$ cat src/rtl/mux16_arb_pkg.sv
// Shared constants, state encoding and one-hot helper for the 16-way round-robin
// select arbiter.
package mux16_arb_pkg;

    localparam int NUM_REQ = 16;
    localparam int SEL_W   = 4;
    localparam int CNT_W   = 8;

    typedef logic [0:0] arb_state_t;

    localparam arb_state_t ST_IDLE  = 1'b0;
    localparam arb_state_t ST_GRANT = 1'b1;

    function automatic logic [0:NUM_REQ-1] onehot_sel(input logic [0:SEL_W-1] idx);
        logic [0:NUM_REQ-1] v;
        v      = '0;
        v[idx] = 1'b1;
        return v;
    endfunction

endpackage

$ cat src/rtl/rr_pick16.sv
// Combinational rotate-priority picker: first set request at or after ptr,
// wrapping modulo 16.
module rr_pick16
    import mux16_arb_pkg::*;
(
    input  logic [0:NUM_REQ-1] req,
    input  logic [0:SEL_W-1]   ptr,
    output logic [0:SEL_W-1]   idx,
    output logic               any
);

    logic [0:SEL_W-1] pos;

    // Scan from the far end back toward ptr so the closest hit is written last.
    always_comb begin
        idx = '0;
        any = 1'b0;
        pos = '0;
        for (int k = NUM_REQ - 1; k >= 0; k--) begin
            pos = ptr + SEL_W'(k);
            if (req[pos]) begin
                idx = pos;
                any = 1'b1;
            end
        end
    end

endmodule

$ cat src/rtl/mux16_rr_arbiter.sv
// Round-robin owner of the sizteen_one_mux select. Defining MUX16_ARB_LOCK_EN
// adds a lock input that suppresses the hold-limit timeout.
module mux16_rr_arbiter
    import mux16_arb_pkg::*;
#(
    parameter int MAX_HOLD = 8
) (
    input  logic               clk,
    input  logic               rst_n,
    input  logic [0:NUM_REQ-1] req,
`ifdef MUX16_ARB_LOCK_EN
    input  logic               lock,
`endif
    output logic [0:SEL_W-1]   sel,
    output logic [0:NUM_REQ-1] gnt,
    output logic               busy
);

    localparam logic [CNT_W-1:0] HOLD_LAST = CNT_W'(MAX_HOLD - 1);

    arb_state_t         state_q, state_d;
    logic [0:SEL_W-1]   sel_q, sel_d;
    logic [0:NUM_REQ-1] gnt_q, gnt_d;
    logic               busy_q, busy_d;
    logic [0:SEL_W-1]   ptr_q, ptr_d;
    logic [CNT_W-1:0]   cnt_q, cnt_d;

    logic [0:SEL_W-1]   pick_ptr;
    logic [0:SEL_W-1]   pick_idx;
    logic               pick_any;
    logic               own_req;
    logic               at_limit;
    logic               hold_ext;
    logic               release_own;

    // While granting, the picker always looks from just past the owner, which is
    // exactly the pointer a release installs; in IDLE it uses the stored pointer.
    assign pick_ptr = (state_q == ST_GRANT) ? (sel_q + SEL_W'(1)) : ptr_q;

    rr_pick16 u_pick (
        .req (req),
        .ptr (pick_ptr),
        .idx (pick_idx),
        .any (pick_any)
    );

    assign own_req  = req[sel_q];
    assign at_limit = (cnt_q == HOLD_LAST);

`ifdef MUX16_ARB_LOCK_EN
    assign hold_ext = lock && own_req;
`else
    assign hold_ext = 1'b0;
`endif

    assign release_own = !own_req || (at_limit && !hold_ext);

    always_comb begin
        state_d = state_q;
        sel_d   = sel_q;
        gnt_d   = gnt_q;
        busy_d  = busy_q;
        ptr_d   = ptr_q;
        cnt_d   = cnt_q;

        if (state_q == ST_IDLE) begin
            if (pick_any) begin
                state_d = ST_GRANT;
                sel_d   = pick_idx;
                gnt_d   = onehot_sel(pick_idx);
                busy_d  = 1'b1;
                cnt_d   = '0;
            end
        end else begin
            if (!release_own) begin
                // Only a locked owner can sit at the limit without releasing.
                cnt_d = at_limit ? cnt_q : cnt_q + CNT_W'(1);
            end else begin
                ptr_d = sel_q + SEL_W'(1);
                if (pick_any) begin
                    sel_d = pick_idx;
                    gnt_d = onehot_sel(pick_idx);
                    cnt_d = '0;
                end else begin
                    state_d = ST_IDLE;
                    gnt_d   = '0;
                    busy_d  = 1'b0;
                end
            end
        end
    end

    always_ff @(posedge clk or negedge rst_n) begin
        if (!rst_n) begin
            state_q <= ST_IDLE;
            sel_q   <= '0;
            gnt_q   <= '0;
            busy_q  <= 1'b0;
            ptr_q   <= '0;
            cnt_q   <= '0;
        end else begin
            state_q <= state_d;
            sel_q   <= sel_d;
            gnt_q   <= gnt_d;
            busy_q  <= busy_d;
            ptr_q   <= ptr_d;
            cnt_q   <= cnt_d;
        end
    end

    assign sel  = sel_q;
    assign gnt  = gnt_q;
    assign busy = busy_q;

endmodule

$ cat config.mk
export PLATFORM = asap7
export DESIGN_NAME = mux16_rr_arbiter
export DESIGN_NICKNAME = d
export VERILOG_FILES = /design/src/rtl/mux16_arb_pkg.sv /design/src/rtl/rr_pick16.sv /design/src/rtl/mux16_rr_arbiter.sv
export SDC_FILE = /design/constraint.sdc
export NUM_CORES = 1
export LEC_CHECK = 0
export BUFFER_PORTS_ARGS = -buffer_cell BUFx2_ASAP7_75t_R
export CAP_MARGIN = 20
export CORE_MARGIN = 1
export CORE_UTILIZATION = 37
export CORNER = BC
export DETAILED_ROUTE_END_ITERATION = 7
export PLACE_DENSITY_LB_ADDON = 0.3
export SLEW_MARGIN = 20
export SYNTH_ARGS = -nofsm -noshare
export SYNTH_HDL_FRONTEND = slang
export SYNTH_SLANG_ARGS = --single-unit
$ cat constraint.sdc
# times in ps, capacitances in fF
create_clock -name clk -period 555 [get_ports clk]
set_clock_uncertainty 15 [all_clocks]
set_input_delay 111 -clock clk [delete_from_list [all_inputs] [get_ports clk]]
set_output_delay 111 -clock clk [all_outputs]
set_load 2 [all_outputs]
==> flow_metrics.py, run 1 <==
metrics = {
    "global_route": {
        "grt.overflow.total": 0,
        "grt_usage_pct": 8.20,
        "grt_pass1_vias": 4857,
        "grt_pass1_wl_um": 2450,
        "grt_max_degree": 35,
    },
    "logic_synthesis": {
        "yosysWarnings": 1,
        "ys_types": 39,
        "async_flop_share_pct": 100,
        "synth-seq-cells": 34,
        "synthesis.area_um2": 63.4,
        "yosysSeqAreaShare_pct": 20.3,
        "yosysMostFrequentCell": "OR3x1",
        "synth_area_leaders": "DFFASRHQNx1, OA21x2, OR3x1",
        "synth_top_area_share_pct": 20.3,
        "synthFlopType": "DFFASRHQNx1",
        "syn_inst": 544,
        "avgSynthCellArea_um2": 0.117,
        "synth_commonest_cells": "OR3x1, OA21x2, AO21x1",
        "yosysTopAreaCell": "DFFASRHQNx1",
    },
    "place": {
        "globalplace.congestion": 0.607,
        "port_buffers": 38,
        "placedCellCount": 688,
        "dp_hpwl_um": 1280,
    },
    "setup_path": {
        "critPathLaunchType": "flop",
        "worstReg2RegStart": "state_q",
        "rr_worst_depth": 13,
        "crit_start": "state_q",
        "slowest_stage": "DFFASRHQNx1",
        "crit_chain": "NAND2x1, NAND2x1, OA211x2, OA211x2, OR3x1, AND2x2, OR5x1, OR3x1, OR4x1, BUFx3, NAND2x2, AND3x1, AO21x1",
        "cp_max_fo": 18,
        "arrival_ps": 504,
        "worstReg2RegEnd": "cnt_q[6]",
        "criticalPathCategory": "flop to flop",
        "reg2reg_slack_ps": 64,
        "critical_path_required_ps": 568,
        "crit_path_max_incr_delay_ps": 65,
        "endpoint_kind": "flop",
    },
    "routing": {
        "drt-initial-drc-count": 134,
        "routed-via-count": 5470,
        "via_per_inst": 7.86,
        "routedWlPerCell_um": 2.25,
        "routed_wl_um": 1570,
        "route.detailed.drc": 0,
        "ant_nets": 0,
        "first_pass_iters": 4,
    },
    "cts": {
        "clockRootBuffer": "BUFx4",
        "h-tree-depth": 2,
        "cts_hold_buf": 0,
        "cts_resized": 0,
        "cts_buffer_depth": 2,
        "cts_tree": "done",
        "clock_latency_ps": 42,
        "path_clk_slew_ps": 17,
        "cts_buffers": 5,
        "clock_sinks": 34,
        "postCtsSetupBuffers": 0,
    },
    "timing": {
        "fin_setup_tns_ps": 0,
        "rsz0062_at_grt": "false",
        "finalHoldViolations": 0,
        "slew_headroom_pct": 64.2,
        "min_period_ps": 491,
        "slew_viol_final": 0,
        "fmax_ghz": 2.04,
        "tightest_slew_ps": 115,
        "setup_viol": 0,
        "post-route-period-util_pct": 88.5,
        "holdWs_ps": 24.3,
    },
    "run": {
        "drv_cap": 0,
    },
    "final_layout": {
        "layout-drive-gt1-share_pct": 34.8,
        "final_cell_count_no_fill": 696,
        "fin_nets": 617,
        "synthToLayoutAreaGrowth_pct": 9.29,
        "fillers": 868,
        "diodes": 0,
        "postLayoutCoreUtil_pct": 41.1,
    },
    "floorplanning": {
        "io_pins": 39,
        "die_y_um": 15.1,
        "dieArea_um2": 228,
        "start_util_pct": 37.6,
        "die_w_um": 15.1,
        "core_um2": 169,
        "core.rowCount": 48,
    },
    "worst_hold_path": {
        "holdPathEnd": "gnt[13]",
        "hp-start": "gnt[13]",
        "holdCritPathClass": "flop to flop",
        "whs_path_depth": 1,
    },
    "outcome": {
        "status": "finished, final reports clean",
    },
}
==> area by class of cell <==
class | instances | area (um2) | area share, %
tie cells | 34 | 1.49 | 2.15
flip-flops and latches | 34 | 12.9 | 18.6
well taps | 96 | 2.80 | 4.04
inverters | 37 | 1.62 | 2.34
clock buffers | 7 | 0.919 | 1.33
clock inverters | 1 | 0.0875 | 0.126
repair buffers | 43 | 3.21 | 4.63
multi-input cells | 444 | 46.3 | 66.8
==> layout by cell type, fill, tap and decap left out, types with 2 or more instances in the layout <==
master,instances
BUFx4,5
TIEHIx1,34
OR4x1,9
AND3x1,45
DFFASRHQNx1,34
OR3x1,56
AO221x1,8
NAND3x1,4
NAND2x1,29
XOR2x2,4
AND4x1,8
OA21x2,50
BUFx3,5
AOI211x1,2
BUFx2,38
NOR2x1,19
OAI22x1,14
AND2x2,37
OA211x2,21
AOI21x1,13
OAI21x1,16
XNOR2x2,12
AOI22x1,4
OR2x2,22
INVx1,37
AO211x2,4
AO32x1,8
OA221x2,3
XNOR2x1,2
AO21x1,46
==> critical path, delay by kind of cell (launching register included) <==
kind | cells | cell delay [ps]
flip-flops | 1 | 65
AND/OR/NAND/NOR | 9 | 283
buffers and inverters | 1 | 25
AO/OA/AOI/OAI | 3 | 81
==> how the worst max path moves through the flow <==
stage                     slack (ps)  cells after the start        to
after detailed placement          71                     13    gnt[0]
after CTS                         69                     13    gnt[0]
after global routing              49                     13    gnt[0]
after floorplan                  137                     16    gnt[0]
after global placement            75                     14   gnt[12]
final                             64                     13  cnt_q[6]
==> sequential cells by signal, summed over array words and instances, names as in the netlist <==
register	cells
state_q	1
sel	4
gnt	16
cnt_q	8
busy	1
ptr_q	4
==> layer usage <==
layer  vias to the layer above  track usage, %  routed length [um]
M1                        2061               -                   -
M2                        3026            19.7                 618
M3                         348            16.5                 762
M4                          35            2.47                 160
M5                           0           0.942                  26
M6                           0               0                   0
M7                           -               0                   0
==> metrics by stage <==
stage,setup slack (ps),area [um2]
2_1_floorplan,137,64.8
3_3_place_gp,74.8,68.3
3_5_place_dp,70.8,68.3
4_1_cts,68.8,69.3
5_1_grt,48.9,69.3
6_report,63.7,69.3
==> kinds of logic after synthesis <==
family | share of synthesized area (%)
other cells | 0.0690
fa+ha+maj | 0.207
compound gates | 34.9
flops | 20.3
buf+inv | 6.60
xor+xnor | 4.60
simple gates | 33.3
Power of run 1 is left out: the tool's default activity adds up to more than one toggle a clock period on the data nets, which glitch-free logic cannot reach.
==> run 2: changes to the inputs <==
--- a/config.mk
+++ b/config.mk
@@ -12,5 +12,5 @@
 export CORNER = BC
 export DETAILED_ROUTE_END_ITERATION = 7
-export PLACE_DENSITY_LB_ADDON = 0.3
+export PLACE_DENSITY = 0.6
 export SLEW_MARGIN = 20
 export SYNTH_ARGS = -nofsm -noshare
==> constraint.sdc (replaced) <==
# times in ps, capacitances in fF
create_clock -name clk -period 555 [get_ports clk]
set_clock_uncertainty 15 [all_clocks]
set_input_delay 166.5 -clock clk [delete_from_list [all_inputs] [get_ports clk]]
set_output_delay 166.5 -clock clk [all_outputs]
set_load 2 [all_outputs]
==> run 2 against run 1 <==
Effect of this change:
- non-clock buffer count up 1
- sequential cell count stayed put
- first-iteration DRC count up 32%
- via count is 0.57% higher
- worst hold slack got worse by 0.19 ps
- register-to-register slack better by 9 ps
- design area decreased by 0.13%
- routed wire length is 0.57% higher
- global-route usage up 0.13 points
- die area stayed put
==> flow_metrics.py, run 2 (synthesis results as in run 1) <==
metrics = {
    "cts": {
        "cts_tree": "done",
        "cts_hold_buf": 0,
        "cts_buffers": 5,
        "path_clk_slew_ps": 17,
        "cts_buffer_depth": 2,
        "h-tree-depth": 2,
        "clockRootBuffer": "BUFx4",
        "clock_sinks": 34,
        "cts_resized": 0,
        "clock_latency_ps": 42,
        "postCtsSetupBuffers": 0,
    },
    "outcome": {
        "status": "finished, final reports clean",
    },
    "worst_hold_path": {
        "hp-start": "gnt[15]",
        "holdCritPathClass": "flop to flop",
    },
    "floorplanning": {
        "dieArea_um2": 228,
        "die_y_um": 15.1,
        "die_w_um": 15.1,
        "core_um2": 169,
        "start_util_pct": 37.6,
        "io_pins": 39,
        "core.rowCount": 48,
    },
    "routing": {
        "routed-via-count": 5501,
        "ant_nets": 0,
        "drt-initial-drc-count": 177,
        "routedWlPerCell_um": 2.26,
        "routed_wl_um": 1580,
        "route.detailed.drc": 0,
        "first_pass_iters": 4,
        "via_per_inst": 7.89,
    },
    "setup_path": {
        "endpoint_kind": "flop",
        "arrival_ps": 501,
        "worstReg2RegStart": "state_q",
        "crit_start": "state_q",
        "critPathLaunchType": "flop",
        "cp_max_fo": 18,
        "critical_path_required_ps": 574,
        "criticalPathCategory": "flop to flop",
    },
    "global_route": {
        "grt_usage_pct": 8.32,
        "grt.overflow.total": 0,
        "grt_pass1_wl_um": 2490,
        "grt_pass1_vias": 4875,
        "grt_max_degree": 35,
    },
    "final_layout": {
        "largest_reg_flops": 16,
        "final_cell_mix": "OR3x1, OA21x2, AO21x1, AND3x1, BUFx2",
        "seqCellArea_um2": 12.9,
        "fillers": 894,
        "multiInputGateArea_um2": 46.3,
        "fin_nets": 618,
        "diodes": 0,
        "synthToLayoutAreaGrowth_pct": 9.15,
        "layout_commonest_cell": "OR3x1",
        "layout-drive-gt1-share_pct": 34.9,
    },
    "run": {
        "drv_cap": 0,
    },
    "place": {
        "dp_hpwl_um": 1280,
        "globalplace.congestion": 0.644,
        "port_buffers": 38,
    },
    "timing": {
        "min_period_ps": 482,
        "rsz0062_at_grt": "false",
        "holdWs_ps": 24.1,
        "tightest_slew_ps": 110,
        "setup_viol": 0,
        "finalHoldViolations": 0,
        "post-route-period-util_pct": 86.8,
        "slew_headroom_pct": 65.7,
        "fmax_ghz": 2.08,
        "fin_setup_tns_ps": 0,
        "slew_viol_final": 0,
    },
}
-- run 2: worst max-delay path, stage by stage (launching register included) --
cell	delay [ps]
DFFASRHQNx1	49
BUFx3	28
OR2x2	37
NAND2x1	49
OA211x2	38
XNOR2x2	31
OR3x1	25
AND2x2	23
OR5x1	28
OR3x1	21
OR4x1	27
OA21x2	42
NAND3x1	38
OAI22x1	12
-- run 2: cell type report --
cell class | count | area share (%)
tie cells | 34 | 2.15
clock buffers | 6 | 0.990
multi-input cells | 444 | 66.9
well taps | 96 | 4.05
flip-flops and latches | 34 | 18.6
inverters | 37 | 2.34
clock inverters | 2 | 0.211
repair buffers | 44 | 4.76
-- run 2: worst paths after layout --
kind                                 end  slack (ps)  cells after the start
worst max register to register    gnt[2]          73                     13
max in group asynchronous       ptr_q[1]         375                      1
worst min-delay path             gnt[15]          24                      1
worst min register to register   gnt[15]          24                      1
worst max-delay path              gnt[2]          73                     13
min in group asynchronous        gnt[11]         127                      1
-- run 2: per-layer routing --
| metal | vias up | wire, um | global-route usage, % |
|---|---|---|---|
| M7 | - | 0 | 0 |
| M5 | 0 | 36 | 1.39 |
| M6 | 0 | 0 | 0 |
| M3 | 314 | 783 | 16.9 |
| M4 | 32 | 124 | 1.60 |
| M1 | 2064 | - | - |
| M2 | 3091 | 630 | 20.3 |
-- run 2: stage by stage --
stage,worst slack [ps],std cells,instance area [um2],utilization (%)
after global placement,63.6,689,68.4,40.5
after global routing,61.1,697,69.2,41.0
final,73.1,697,69.2,41.0
after floorplan,95.0,577,64.8,-
after detailed placement,59.9,689,68.4,40.5
after CTS,80.2,697,69.2,41.0
Power of run 2 is left out for the same reason.
==> run 3: changes to the inputs <==
ABC_CLOCK_PERIOD_IN_PS = 555   (was default)
CTS_BUF_LIST = BUFx8_ASAP7_75t_R   (was default)
SETUP_SLACK_MARGIN = 50.0   (was default)
==> run 3 against run 2 <==
Effect of this change:
- via count decreased by 0.89%
- utilization increased by 0.22 points
- global-route usage about the same
- routed wire length decreased by 0.19%
- critical path type unchanged
- largest cell class unchanged
==> flow_metrics.py, run 3 (synthesis results as in run 1) <==
metrics = {
    "final_layout": {
        "diodes": 0,
        "design_area_um2": 69.6,
        "final_cell_mix": "OR3x1, OA21x2, AO21x1, AND3x1, BUFx2",
        "multiInputGateArea_um2": 46.3,
        "layout_commonest_cell": "OR3x1",
        "layout-drive-gt1-share_pct": 34.9,
        "largest_reg_flops": 16,
        "fin_nets": 618,
        "fillers": 893,
        "seqCellArea_um2": 12.9,
        "synthToLayoutAreaGrowth_pct": 9.73,
    },
    "cts": {
        "cts_resized": 0,
        "cts_buffer_depth": 2,
        "clock_latency_ps": 36,
        "clock_sinks": 34,
        "cts_buffers": 5,
        "cts_tree": "done",
        "cts_hold_buf": 0,
        "clockRootBuffer": "BUFx8",
        "postCtsSetupBuffers": 0,
        "h-tree-depth": 2,
        "path_clk_slew_ps": 12,
    },
    "routing": {
        "wl_m2_um": 631,
        "first_pass_iters": 3,
        "drt-initial-drc-count": 106,
        "dr_wl_m3_um": 783,
        "routedWlPerCell_um": 2.26,
        "wl_m4_um": 119,
        "route.detailed.drc": 0,
        "routed_wl_um": 1570,
        "via_per_inst": 7.82,
        "ant_nets": 0,
        "routed-via-count": 5452,
    },
    "timing": {
        "min_period_ps": 481,
        "fin_setup_tns_ps": 0,
        "tightest_slew_ps": 110,
        "finalHoldViolations": 0,
        "slew_viol_final": 0,
        "rsz0062_at_grt": "false",
        "slew_headroom_pct": 65.6,
        "setup_viol": 0,
        "post-route-period-util_pct": 86.6,
        "fmax_ghz": 2.08,
    },
    "setup_path": {
        "reg2reg_slack_ps": 74,
        "cp_max_fo": 18,
        "endpoint_kind": "flop",
        "critical_path_required_ps": 563,
        "slowest_stage": "DFFASRHQNx1",
        "worst-path-buf-inv": 1,
        "criticalPathCategory": "flop to flop",
        "arrival_ps": 489,
        "crit_chain": "XNOR2x1, AO21x1, BUFx3, OR3x1, OA21x2, AO32x1, OR4x1, OA221x2, OA221x2, AND4x1, OA21x2, AOI221x1, AND2x2, AO32x1",
        "crit_path_max_incr_delay_ps": 64,
        "cpLargestDelayFamily": "compound AO/OA/AOI/OAI gates",
        "critPathLaunchType": "flop",
    },
    "floorplanning": {
        "start_util_pct": 37.6,
        "dieArea_um2": 228,
        "die_y_um": 15.1,
        "io_pins": 39,
        "die_w_um": 15.1,
        "core.rowCount": 48,
        "core_um2": 169,
    },
    "place": {
        "dpl_cell_area_um2": 68.4,
        "globalplace.congestion": 0.644,
        "dp_hpwl_um": 1280,
        "port_buffers": 38,
    },
    "outcome": {
        "status": "finished, final reports clean",
    },
    "global_route": {
        "grt.overflow.total": 0,
        "grt_pass1_vias": 4875,
        "grt_max_degree": 35,
        "grt_usage_pct": 8.37,
        "grt_pass1_wl_um": 2490,
    },
    "worst_hold_path": {
        "holdCritPathClass": "flop to flop",
    },
    "run": {
        "drv_cap": 0,
    },
}
## run 3: worst register-to-register path, delay by kind of cell (launching register included)
family,cells,stage delay (ps)
flip-flops,1,64
XOR/XNOR,1,33
buffers and inverters,1,40
AO/OA/AOI/OAI,8,224
AND/OR/NAND/NOR,4,92
## run 3: cell type report
cell class,instances,share of cell area [%]
multi-input combinational,444,66.5
sequential,34,18.5
timing repair buffer,44,4.74
tap,96,4.02
inverter,37,2.33
tie,34,2.14
clock buffer,6,1.51
clock inverter,2,0.210
## run 3: stage by stage
step,cells,worst slack [ps],util (%),hold WS [ps]
floorplan,577,95.0,-,22.4
global placement,689,63.6,40.5,23.9
detailed placement,689,59.9,40.5,24.1
CTS,697,80.7,41.2,24.3
global route,697,62.6,41.2,25.2
finish,697,74.2,41.2,24.2
## run 3: worst paths after layout
| check | start | end | depth (start not counted) |
|---|---|---|---|
| worst min register to register | gnt[15] | gnt[15] | 1 |
| worst min-delay path | gnt[15] | gnt[15] | 1 |
| worst max-delay path | sel[2] | gnt[12] | 14 |
| min in group asynchronous | rst_n | gnt[11] | 1 |
| max in group asynchronous | rst_n | cnt_q[5] | 1 |
| worst max register to register | sel[2] | gnt[12] | 14 |
## run 3: routing by layer
| metal | GRT usage [%] | vias to the layer above | share of wire, % |
|---|---|---|---|
| M4 | 1.65 | 31 | 7.6 |
| M7 | 0 | - | 0 |
| M6 | 0 | 0 | 0 |
| M1 | - | 2063 | - |
| M2 | 20.3 | 3043 | 40 |
| M3 | 16.9 | 315 | 50 |
| M5 | 1.61 | 0 | 2.4 |
Power of run 3 is left out for the same reason.
